<file path="src/rtl/upum_pkg.sv">
// Shared types and constants for the slave read scheduler: FSM encoding, frame constants
// and the round-robin pointer helper.
package upum_pkg;

  typedef enum logic [2:0] {
    ST_IDLE,
    ST_SOF,
    ST_ADDR,
    ST_LEN,
    ST_DATA,
    ST_CHK
  } state_t;

  localparam logic [7:0] SOF_DEFAULT = 8'hA5;
  localparam int         FRAME_OVH   = 4;

  // Search start for the next arbitration round: one past the last winner, wrapping at n.
  function automatic logic [7:0] next_ptr(input logic [7:0] last, input int n);
    return 8'((int'(last) + 1) % n);
  endfunction

  function automatic int frame_bytes(input logic [7:0] len);
    return int'(len) + FRAME_OVH;
  endfunction

endpackage

</file>
<file path="src/rtl/slave_rd_sched_rr_arbiter.sv">
// Round-robin pick of the first set request at or after ptr, wrapping; purely combinational,
// zero latency, no backpressure of its own.
module rr_arbiter #(
  parameter int N = 2
) (
  input  logic [N-1:0] req,
  input  logic [7:0]   ptr,
  output logic [N-1:0] gnt,
  output logic [7:0]   idx,
  output logic         any
);

  localparam int IW = (N > 1) ? $clog2(N) : 1;

  logic [IW-1:0] jj;

  always_comb begin
    gnt = '0;
    idx = 8'h00;
    any = 1'b0;
    jj  = '0;
    for (int i = 0; i < N; i++) begin
      jj = IW'((int'(ptr) + i) % N);
      if (!any && req[jj]) begin
        any     = 1'b1;
        gnt[jj] = 1'b1;
        idx     = 8'(jj);
      end
    end
  end

endmodule

</file>
<file path="src/rtl/slave_rd_sched.sv">
// Round-robin framer: SOF/addr/len/data/chk bytes per granted channel, first byte one cycle
// after request; tx_ready low holds the tx register, one idle cycle between bytes.
module slave_rd_sched
  import upum_pkg::*;
#(
  parameter int         N         = 2,
  parameter logic [7:0] SOF       = SOF_DEFAULT,
  parameter logic [7:0] ADDR_BASE = 8'h00
) (
  input  logic           clk,
  input  logic           rst,
  input  logic [N-1:0]   have_msg_bus,
  input  logic [N*8-1:0] len_bus,
  input  logic [N*8-1:0] slave_data_bus,
  output logic [N-1:0]   rdreq_bus,
  output logic [7:0]     tx_data,
  output logic           tx_valid,
  input  logic           tx_ready,
  output logic           busy,
  output logic [7:0]     grant_idx
);

  state_t       state;
  logic [7:0]   last_grant;
  logic [7:0]   len_q;
  logic [7:0]   cnt;
  logic [7:0]   chk;
  logic [N-1:0] gnt_q;

  logic [N-1:0] arb_gnt;
  logic [7:0]   arb_idx;
  logic         arb_any;
  logic [7:0]   arb_ptr;
  logic [7:0]   sel_len;
  logic [7:0]   sel_data;
  logic [7:0]   addr_byte;
  logic         accept;

  assign arb_ptr   = next_ptr(last_grant, N);
  assign addr_byte = ADDR_BASE + grant_idx;
  assign accept    = tx_valid && tx_ready;

  rr_arbiter #(.N(N)) u_arb (
    .req (have_msg_bus),
    .ptr (arb_ptr),
    .gnt (arb_gnt),
    .idx (arb_idx),
    .any (arb_any)
  );

  // Length follows the arbiter winner; data follows the latched grant.
  always_comb begin
    sel_len  = 8'h00;
    sel_data = 8'h00;
    for (int i = 0; i < N; i++) begin
      if (arb_idx == 8'(i))   sel_len  = len_bus[i*8 +: 8];
      if (grant_idx == 8'(i)) sel_data = slave_data_bus[i*8 +: 8];
    end
  end

  always_ff @(posedge clk) begin
    if (rst) begin
      state      <= ST_IDLE;
      tx_data    <= 8'h00;
      tx_valid   <= 1'b0;
      rdreq_bus  <= '0;
      busy       <= 1'b0;
      grant_idx  <= 8'h00;
      gnt_q      <= '0;
      last_grant <= 8'(N - 1);
      len_q      <= 8'h00;
      cnt        <= 8'h00;
      chk        <= 8'h00;
    end else begin
      rdreq_bus <= '0;
      if (accept) tx_valid <= 1'b0;

      // state names the byte held in tx_data; a new byte loads only once tx_valid is low
      case (state)
        ST_IDLE: begin
          if (arb_any) begin
            grant_idx <= arb_idx;
            gnt_q     <= arb_gnt;
            len_q     <= sel_len;
            cnt       <= sel_len;
            chk       <= 8'h00;
            tx_data   <= SOF;
            tx_valid  <= 1'b1;
            busy      <= 1'b1;
            state     <= ST_SOF;
          end
        end

        ST_SOF: begin
          if (accept) state <= ST_ADDR;
        end

        ST_ADDR: begin
          if (!tx_valid) begin
            tx_data  <= addr_byte;
            chk      <= chk ^ addr_byte;
            tx_valid <= 1'b1;
          end else if (tx_ready) begin
            state <= ST_LEN;
          end
        end

        ST_LEN: begin
          if (!tx_valid) begin
            tx_data  <= len_q;
            chk      <= chk ^ len_q;
            tx_valid <= 1'b1;
            // an empty message still needs one pop to drain the slave's have_msg
            if (cnt == 8'h00) rdreq_bus <= gnt_q;
          end else if (tx_ready) begin
            state <= (cnt == 8'h00) ? ST_CHK : ST_DATA;
          end
        end

        ST_DATA: begin
          if (!tx_valid) begin
            tx_data   <= sel_data;
            chk       <= chk ^ sel_data;
            cnt       <= cnt - 8'd1;
            tx_valid  <= 1'b1;
            rdreq_bus <= gnt_q;
          end else if (tx_ready) begin
            state <= (cnt == 8'h00) ? ST_CHK : ST_DATA;
          end
        end

        ST_CHK: begin
          if (!tx_valid) begin
            tx_data  <= chk;
            tx_valid <= 1'b1;
          end else if (tx_ready) begin
            last_grant <= grant_idx;
            busy       <= 1'b0;
            state      <= ST_IDLE;
          end
        end

        default: state <= ST_IDLE;
      endcase
    end
  end

endmodule
</file>
<file path="config.mk">
export PLATFORM = ihp-sg13g2
export DESIGN_NAME = slave_rd_sched
export DESIGN_NICKNAME = d
export VERILOG_FILES = /design/src/rtl/upum_pkg.sv /design/src/rtl/slave_rd_sched_rr_arbiter.sv /design/src/rtl/slave_rd_sched.sv
export SDC_FILE = /design/constraint.sdc
export NUM_CORES = 1
export LEC_CHECK = 0
export ABC_CLOCK_PERIOD_IN_PS = 2900
export CAP_MARGIN = 20
export CORE_MARGIN = 25
export CORE_UTILIZATION = 30
export DETAILED_ROUTE_END_ITERATION = 10
export DONT_BUFFER_PORTS = 1
export PLACE_DENSITY = 0.45
export SETUP_SLACK_MARGIN = 0.1
export SLEW_MARGIN = 20
export SYNTH_ARGS = -nofsm -noshare
export SYNTH_HDL_FRONTEND = slang
export SYNTH_HIERARCHICAL = 1
export SYNTH_SLANG_ARGS = --single-unit
export TNS_END_PERCENT = 100
</file>
<file path="constraint.sdc">
create_clock -name clk -period 2.9 [get_ports clk]
set_input_delay 0.145 -clock clk [delete_from_list [all_inputs] [get_ports clk]]
set_output_delay 0.145 -clock clk [all_outputs]
set_load 0.05 [all_outputs]
</file>
==> qor.csv, run 1 <==
stage,metric,value,unit
yosys,syn_area_per_cell,14.8,um^2
sta,rsz0062_at_grt,false,
die,rows,36,
pwr,leakagePower,792,nW
clock_tree,cts_made_buffers,9,
placed_design,place.gp.congestion,0.515,
placed_design,place_hpwl,9960,um
clock_tree,htreeDepth,3,
pwr,p_per_area,235,nW/um^2
critical_path,path_cells,buf_1 > buf_1 > buf_1 > buf_1 > o21ai_1 > a221oi_1 > a21oi_1 > or3_1 > a21oi_1,
detailed_routing,metal3_length,6430,um
sta,tightest_slew,0.479,ns
hold_path,hold-path-endpoint,cnt[2],
clock_tree,cts_resized,0,
detailed_routing,drt-total-wl,13200,um
yosys,syn_area,5790,um^2
critical_path,crit_buf_inv,4,
die,dieArea,35700,um^2
clock_tree,cts.sinks,50,
critical_path,cp-end-kind,flop,
cells_and_area,final_cells,459,
cells_and_area,area_growth,8.28,%
critical_path,critical-path-top-delay-family,buffers and inverters,
die,core,18800,um^2
detailed_routing,drc,0,
clock_tree,clkTransAtPathRegs,0.06,ns
sta,fin_crit,1.72,ns
cells_and_area,final_util,0.333,
detailed_routing,dr_total_vias,2801,
detailed_routing,ant_nets,0,
die,die_x,189,um
placed_design,placed_cells,437,
sta,fin_tns_setup,0,ns
critical_path,crit_slowest_cell,dfrbpq_1,
cells_and_area,final_area,6270,um^2
detailed_routing,routedWlPerCell,28.7,um
critical_path,crit_required,3.01,ns
critical_path,reg2reg_from,state[0],
grt,grtUsageTotal,0.0498,
die,ioPinCount,57,
pwr,ir_drop,2360,uV
sta,setup_viol,0,
critical_path,rr_endpoint,chk[1],
clock_tree,clock_path_buffers,2,
cells_and_area,fillers,1289,
hold_path,hold_start,rst,
clock_tree,cts_tree,done,
placed_design,post-place-ws,1.22,ns
grt,grt_pass1_vias,2975,
sta,drv_slew,0,
sta,slew_headroom,0.809,
die,die_y,189,um
sta,clock_skew,0.00965,ns
detailed_routing,drtIter0Drc,188,
grt,gr-total-overflow,0,
clock_tree,clock_latency,0.25,ns
placed_design,place_area,6030,um^2
detailed_routing,dr.pass1.iters,4,
grt,grt_max_degree,34,
critical_path,crit_fanout,8,
pwr,power_frac_comb,0.119,
critical_path,r2r_cells,9,
sta,hold_violations,0,
critical_path,r2r_slack,1.18,ns
sta,fmax,583,MHz
cells_and_area,n_antenna_cell,0,
placed_design,port_buffers,0,
detailed_routing,wirelength_metal2,6590,um
run,cap_violations,0,
pwr,internal_power,1.15,mW
detailed_routing,avgViaCountPerCell,6.10,
critical_path,max_stage_delay,0.23,ns
hold_path,hold_depth,2,
pwr,sw_frac_of_total,0.223,
sta,fin_ws,1.18,ns
clock_tree,clockRootBuffer,buf_4,
critical_path,start_kind,flop,
detailed_routing,wl_metal4,152,um
critical_path,worstPathArrival,1.83,ns
die,initial_core_util,0.308,
sta,drv_fanout,0,
grt,antenna_found_initial,0,
yosys,syn_inst,392,
yosys,yosysWarnings,4,
cells_and_area,drive_gt1_frac,0.0261,
critical_path,timing.critical_path.mode_cell,buf_1,
cells_and_area,nets,492,
run_status,status,completed,
die,tap_cells,0,
pwr,power.share.clock,0.198,
pwr,seq_power_share,0.683,
pwr,p_sw,0.329,mW
grt,grt_pass1_wl,19800,um
critical_path,path_class,reg -> reg,
hold_path,min_path_type,in -> reg,
sta,min_period_over_period,0.592,
sequential cells by signal, summed over array words and instances (netlist names):
| register | count |
|---|---|
| grant_idx | 8 |
| chk | 8 |
| busy | 1 |
| rdreq_bus | 2 |
| len_q | 8 |
| state | 3 |
| cnt | 8 |
| last_grant | 1 |
| gnt_q | 2 |
| tx_valid | 1 |
| tx_data | 8 |
power groups by stage:
stage	combinational (mW)	sequential [mW]	clock [mW]
3_5_place_dp	0.164	1.02	0
6_report	0.175	1.01	0.292
2_1_floorplan	0.143	1.02	0
4_1_cts	0.171	1.01	0.310
3_3_place_gp	0.165	1.02	0
5_1_grt	0.198	1.01	0.339
layout make-up:
| cell class | instances | area (um^2) | area share |
|---|---|---|---|
| clock buffers | 9 | 131 | 0.0208 |
| repair buffers | 35 | 272 | 0.0434 |
| multi-input cells | 291 | 2910 | 0.464 |
| inverters | 11 | 61.7 | 0.00984 |
| clock inverters | 6 | 32.7 | 0.00521 |
| flip-flops and latches | 50 | 2450 | 0.391 |
| tie cells | 57 | 414 | 0.0660 |
placed cells by master, fill, tap and decap left out, drive strengths merged, types with 12 or more instances in the layout:
cell type,instances
a21oi,58
dfrbpq,50
tiehi,50
buf,42
nand2,41
o21ai,35
nor2,25
mux2,21
inv,17
a221oi,16
nand2b,14
nor3,14
a22oi,13
or2,12
worst reg2reg max path, stage delays in order, from the launching register on:
cell      delay, ns
dfrbpq_1       0.23
buf_1          0.16
buf_1          0.19
buf_1          0.20
buf_1          0.19
o21ai_1        0.10
a221oi_1       0.20
a21oi_1        0.09
or3_1          0.15
a21oi_1        0.07
through the flow:
step	total power [mW]	hold WS (ns)
4_1_cts	1.49	0.00216
3_3_place_gp	1.19	0.225
6_report	1.47	0.0298
2_1_floorplan	1.16	0.255
5_1_grt	1.55	0.00396
3_5_place_dp	1.19	0.230
metal layers:
metal	vias to the layer above	part of all wire	GRT usage
Metal2	1285	0.50	0.115
Metal3	26	0.49	0.0873
Metal1	1490	-	-
Metal4	0	0.012	0
Metal5	-	0	0
worst max-delay path by stage:
stage          slack [ns]         start      to  depth (start not counted)
2_1_floorplan        1.67  grant_idx[7]  chk[1]                          7
6_report             1.18      state[0]  chk[1]                          9
3_5_place_dp         1.22      state[0]  chk[1]                          9
3_3_place_gp         1.22      state[0]  chk[1]                          9
4_1_cts              1.19      state[0]  chk[1]                          9
5_1_grt              1.04      state[0]  chk[6]                          9
what timing repair did:
item,CTS,global route
endpoints found under the setup margin,0,0
endpoints found under the hold margin,33,2
setup buffers,0,0
hold buffers,1,1
Power figures use the tool's default switching activity.
==> inputs of run 2 (changes only) <==
--- a/config.mk
+++ b/config.mk
@@ -5,13 +5,13 @@
 export SDC_FILE = /design/constraint.sdc
 export NUM_CORES = 1
 export LEC_CHECK = 0
-export ABC_CLOCK_PERIOD_IN_PS = 2900
+export ABC_CLOCK_PERIOD_IN_PS = 1500
 export CAP_MARGIN = 20
 export CORE_MARGIN = 25
 export CORE_UTILIZATION = 30
 export DETAILED_ROUTE_END_ITERATION = 10
 export DONT_BUFFER_PORTS = 1
-export PLACE_DENSITY = 0.45
+export PLACE_DENSITY = 0.46
 export SETUP_SLACK_MARGIN = 0.1
 export SLEW_MARGIN = 20
 export SYNTH_ARGS = -nofsm -noshare
==> constraint.sdc (replaced) <==
create_clock -name clk -period 1.5 [get_ports clk]
set_input_delay 0.075 -clock clk [delete_from_list [all_inputs] [get_ports clk]]
set_output_delay 0.075 -clock clk [all_outputs]
set_load 0.05 [all_outputs]
==> qor.csv, run 2 (same netlist as run 1, synthesis figures left out) <==
stage,metric,value,unit
run_status,status,completed,
cells_and_area,final_cells,486,
run,cap_violations,0,
sta,tightest_slew,0.318,ns
sta,fmax,774,MHz
placed_design,port_buffers,0,
sta,rsz0062_at_grt,false,
cells_and_area,n_antenna_cell,0,
placed_design,placed_cells,459,
critical_path,crit_fanout,8,
clock_tree,clkTransAtPathRegs,0.06,ns
placed_design,place_area,6210,um^2
critical_path,worstPathArrival,1.41,ns
critical_path,crit_cells,7,
sta,fin_crit,1.29,ns
die,ioPinCount,57,
sta,drv_slew,0,
placed_design,place_hpwl,10700,um
clock_tree,cts.sinks,50,
critical_path,cp-end-kind,flop,
grt,grt_pass1_vias,3049,
detailed_routing,avgViaCountPerCell,6.05,
critical_path,reg2reg_from,state[0],
grt,grtUsageTotal,0.0524,
clock_tree,htreeDepth,3,
sta,hold-worst-slack,0.0664,ns
cells_and_area,final_util,0.346,
pwr,p_per_area,445,nW/um^2
clock_tree,cts_tree,done,
die,rows,36,
clock_tree,cts_made_buffers,9,
critical_path,crit_required,1.61,ns
cells_and_area,area_growth,12.4,%
cells_and_area,drive_gt1_frac,0.0453,
sta,slew_headroom,0.873,
detailed_routing,dr_total_vias,2940,
cells_and_area,regArea,2450,um^2
detailed_routing,drc,0,
critical_path,crit_slowest_cell,dfrbpq_2,
critical_path,max_stage_delay,0.24,ns
die,core,18800,um^2
critical_path,critical-path-top-delay-family,compound AO/OA/AOI/OAI gates,
pwr,leakagePower,784,nW
pwr,ir_drop,8150,uV
die,initial_core_util,0.308,
clock_tree,clock_latency,0.25,ns
cells_and_area,fillers,1257,
critical_path,rr_endpoint,chk[2],
grt,grt_max_degree,42,
detailed_routing,routedWlPerCell,28.7,um
grt,grt_pass1_wl,20900,um
die,dieArea,35700,um^2
grt,antenna_found_initial,0,
sta,hold_violations,0,
cells_and_area,multi_input_area,2910,um^2
die,die_y,189,um
detailed_routing,dr.pass1.iters,4,
placed_design,place.gp.congestion,0.513,
clock_tree,clockRootBuffer,buf_4,
sta,setup_viol,0,
detailed_routing,ant_nets,0,
grt,gr-total-overflow,0,
critical_path,start_kind,flop,
critical_path,startpoint,state[0],
critical_path,path_class,reg -> reg,
sta,clock_skew,0.0126,ns
critical_path,crit_buf_inv,2,
critical_path,r2r_slack,0.21,ns
hold_path,min_path_type,in -> reg,
cells_and_area,nets,519,
sta,fin_tns_setup,0,ns
critical_path,timing.critical_path.mode_cell,a21oi_1,
detailed_routing,drt-total-wl,13900,um
die,die_x,189,um
cells_and_area,final_common_cell,a21oi_1,
critical_path,r2r_cells,7,
cells_and_area,layout_common_cells,"a21oi_1, tiehi, buf_1, dfrbpq_1, nand2_1",
cells_and_area,final_area,6500,um^2
critical_path,worstSetupEndpoint,chk[2],
detailed_routing,drtIter0Drc,209,
sta,min_period_over_period,0.861,
critical_path,path_cells,buf_2 > buf_1 > a21oi_1 > a221oi_1 > a21oi_1 > or3_1 > a21oi_1,
clock_tree,clock_path_buffers,2,
sta,drv_fanout,0,
die,tap_cells,0,
## run 2: cell count changes in the layout (fill, tap and decap cells not counted), sizes merged
cell	delta
buf	+25
dlygate4sd3	+2
## run 2: worst min-delay path by stage
stage / start / to / slack [ns] / cells past startpoint
after global routing: len_bus[2] / len_q[2] / 0.08 / 3
after floorplan: tx_ready / tx_valid / 0.21 / 2
after CTS: rst / cnt[6] / 0.06 / 2
after global placement: rst / len_q[6] / 0.16 / 1
after detailed placement: rst / cnt[0] / 0.16 / 1
final: rst / cnt[6] / 0.07 / 2
## run 2: worst reg2reg max path: cells and delay by family, from the launching register on
| kind | cells | stage delay (ns) |
|---|---|---|
| AND/OR/NAND/NOR | 1 | 0.15 |
| AO/OA/AOI/OAI | 4 | 0.47 |
| buffers and inverters | 2 | 0.30 |
| flip-flops | 1 | 0.24 |
## run 2: metal layers
layer,wire length (um),up-vias,track usage
Metal1,-,1551,-
Metal2,6980,1335,0.121
Metal3,6740,54,0.0911
Metal4,223,0,0
Metal5,0,-,0
## run 2: layout make-up
type                            instances  area share
Clock inverter                          6     0.00502
Tie cell                               57      0.0636
Multi-Input combinational cell        291       0.447
Clock buffer                            9      0.0201
Sequential cell                        50       0.377
Timing Repair Buffer                   62      0.0778
Inverter                               11     0.00948
## run 2: power breakdown
group / switching, mW / total [mW] / internal, mW
clock network: 0.339 / 0.573 / 0.234
logic: 0.258 / 0.404 / 0.146
registers: 0.0578 / 1.91 / 1.86
## run 2: stage by stage
stage / setup WS (ns) / power [mW]
detailed placement: 0.165 / 2.32
floorplan: 0.266 / 2.24
finish: 0.208 / 2.89
CTS: 0.154 / 2.92
global route: 0.115 / 3.03
global placement: 0.179 / 2.31
## run 2: repair_timing
action | 4_1_cts | 5_1_grt
endpoints found under the hold margin | 42 | 0
resized for setup | 0 | 3
hold buffers | 4 | 0
setup endpoints to repair | 0 | 12
setup buffers | 0 | 1
==> inputs of run 3 (changes only) <==
--- a/config.mk
+++ b/config.mk
@@ -8,10 +8,10 @@
 export ABC_CLOCK_PERIOD_IN_PS = 1500
 export CAP_MARGIN = 20
 export CORE_MARGIN = 25
-export CORE_UTILIZATION = 30
+export CORE_UTILIZATION = 25
 export DETAILED_ROUTE_END_ITERATION = 10
 export DONT_BUFFER_PORTS = 1
-export PLACE_DENSITY = 0.46
+export PLACE_DENSITY = 0.41
 export SETUP_SLACK_MARGIN = 0.1
 export SLEW_MARGIN = 20
 export SYNTH_ARGS = -nofsm -noshare
==> qor.csv, run 3 (same netlist as run 1, synthesis figures left out) <==
stage,metric,value,unit
grt,grtUsageTotal,0.0462,
cells_and_area,drive_gt1_frac,0.0393,
critical_path,r2r_slack,0.21,ns
cells_and_area,area_growth,13.0,%
cells_and_area,fillers,1559,
clock_tree,cts_setup_buffers,0,
die,core,22400,um^2
die,rows,39,
die,initial_core_util,0.259,
sta,setup_viol,0,
critical_path,rr_endpoint,chk[4],
grt,antenna_found_initial,0,
die,die_x,202,um
critical_path,start_kind,flop,
critical_path,path_class,reg -> reg,
sta,clock_skew,0.00344,ns
cells_and_area,final_common_cell,a21oi_1,
die,tap_cells,0,
critical_path,crit_slowest_cell,dfrbpq_1,
placed_design,place_hpwl,11000,um
placed_design,port_buffers,0,
grt,grt_pass1_vias,3025,
critical_path,cp-end-kind,flop,
critical_path,worstPathArrival,1.34,ns
detailed_routing,routedWlPerCell,29.3,um
detailed_routing,dr.pass1.iters,4,
critical_path,reg2reg_from,state[0],
detailed_routing,drt-total-wl,14200,um
clock_tree,htreeDepth,3,
clock_tree,clkTransAtPathRegs,0.03,ns
die,ioPinCount,57,
clock_tree,clock_path_buffers,2,
sta,rsz0062_at_grt,true,
critical_path,startpoint,state[0],
cells_and_area,nets,517,
sta,drv_fanout,0,
cells_and_area,multi_input_area,2910,um^2
run_status,status,completed,
run,cap_violations,0,
sta,fmax,778,MHz
grt,grt_max_degree,34,
pwr,p_per_area,481,nW/um^2
placed_design,place.gp.congestion,0.525,
cells_and_area,n_antenna_cell,0,
die,die_y,202,um
die,dieArea,40900,um^2
critical_path,worstSetupEndpoint,chk[4],
cells_and_area,regArea,2450,um^2
detailed_routing,drc,0,
sta,fin_tns_setup,0,ns
grt,gr-total-overflow,0,
cells_and_area,layout_common_cells,"a21oi_1, buf_1, dfrbpq_1, tiehi, nand2_1",
sta,drv_slew,0,
critical_path,r2r_cells,8,
critical_path,path_cells,buf_1 > buf_1 > buf_1 > a21oi_1 > a221oi_1 > a21oi_1 > or3_1 > a21oi_1,
sta,tightest_slew,0.341,ns
sta,hold_violations,0,
grt,grt_pass1_wl,21100,um
pwr,ir_drop,2220,uV
clock_tree,clockRootBuffer,buf_8,
cells_and_area,final_util,0.293,
pwr,leakagePower,1000,nW
critical_path,max_stage_delay,0.21,ns
detailed_routing,avgViaCountPerCell,6.06,
sta,min_period_over_period,0.857,
critical_path,crit_required,1.56,ns
sta,fin_crit,1.29,ns
clock_tree,cts_tree,done,
detailed_routing,dr_total_vias,2935,
clock_tree,clock_latency,0.19,ns
detailed_routing,ant_nets,0,
detailed_routing,drtIter0Drc,118,
critical_path,crit_fanout,8,
clock_tree,cts_made_buffers,9,
sta,slew_headroom,0.864,
hold_path,min_path_type,in -> reg,
clock_tree,cts.sinks,50,
## run 3: cell types whose count changed in the layout (fill, tap and decap cells not counted), sizes merged
cell and delta:
dlygate4sd3 -2
## run 3: where the power goes
group	internal, mW	switching [mW]	total [mW]
Combinational	0.139	0.261	0.401
Clock	0.454	0.372	0.827
Sequential	1.87	0.0550	1.92
Total	2.46	0.688	3.15
## run 3: area by class of cell
cell class | instances | share of cell area
clock inverter | 6 | 0.00499
timing repair buffer | 60 | 0.0710
multi-input combinational | 291 | 0.445
inverter | 11 | 0.00943
tie | 57 | 0.0632
clock buffer | 9 | 0.0324
sequential | 50 | 0.374
## run 3: per-layer routing
layer / vias up / wire (um) / track usage
Metal3: 30 / 6910 / 0.0809
Metal4: 0 / 112 / 0
Metal2: 1369 / 7180 / 0.106
Metal5: - / 0 / 0
Metal1: 1536 / - / -
## run 3: what timing repair did
item	4_1_cts	5_1_grt
resized for setup	0	2
endpoints found under the hold margin	33	0
endpoints found under the setup margin	0	6
hold buffers	2	0
## run 3: through the flow
| stage | hold slack (ns) | cells | setup slack (ns) | power (mW) | cell area, um^2 |
|---|---|---|---|---|---|
| 6_report | 0.0193 | 484 | 0.215 | 3.15 | 6540 |
| 5_1_grt | 0.0110 | 484 | 0.0965 | 3.29 | 6540 |
| 4_1_cts | 0.0130 | 479 | 0.179 | 3.18 | 6500 |
| 3_5_place_dp | 0.161 | 462 | 0.199 | 2.33 | 6230 |
| 3_3_place_gp | 0.161 | 462 | 0.203 | 2.32 | 6230 |
| 2_1_floorplan | 0.215 | 447 | 0.266 | 2.24 | 6190 |
## run 3: worst min-delay path by stage
stage,from,end,slack [ns],depth (start not counted)
2_1_floorplan,tx_ready,tx_valid,0.21,2
3_3_place_gp,rst,gnt_q[1],0.16,1
3_5_place_dp,rst,gnt_q[1],0.16,1
4_1_cts,rst,cnt[6],0.01,2
5_1_grt,rst,cnt[6],0.01,2
6_report,rst,cnt[6],0.02,2
## run 3: critical path, delay by kind of cell, from the launching register on
family	cells	cell delay [ns]
buffers and inverters	3	0.45
AOI/OAI and AO/OA	4	0.34
DFF	1	0.21
and+or+nand+nor	1	0.14
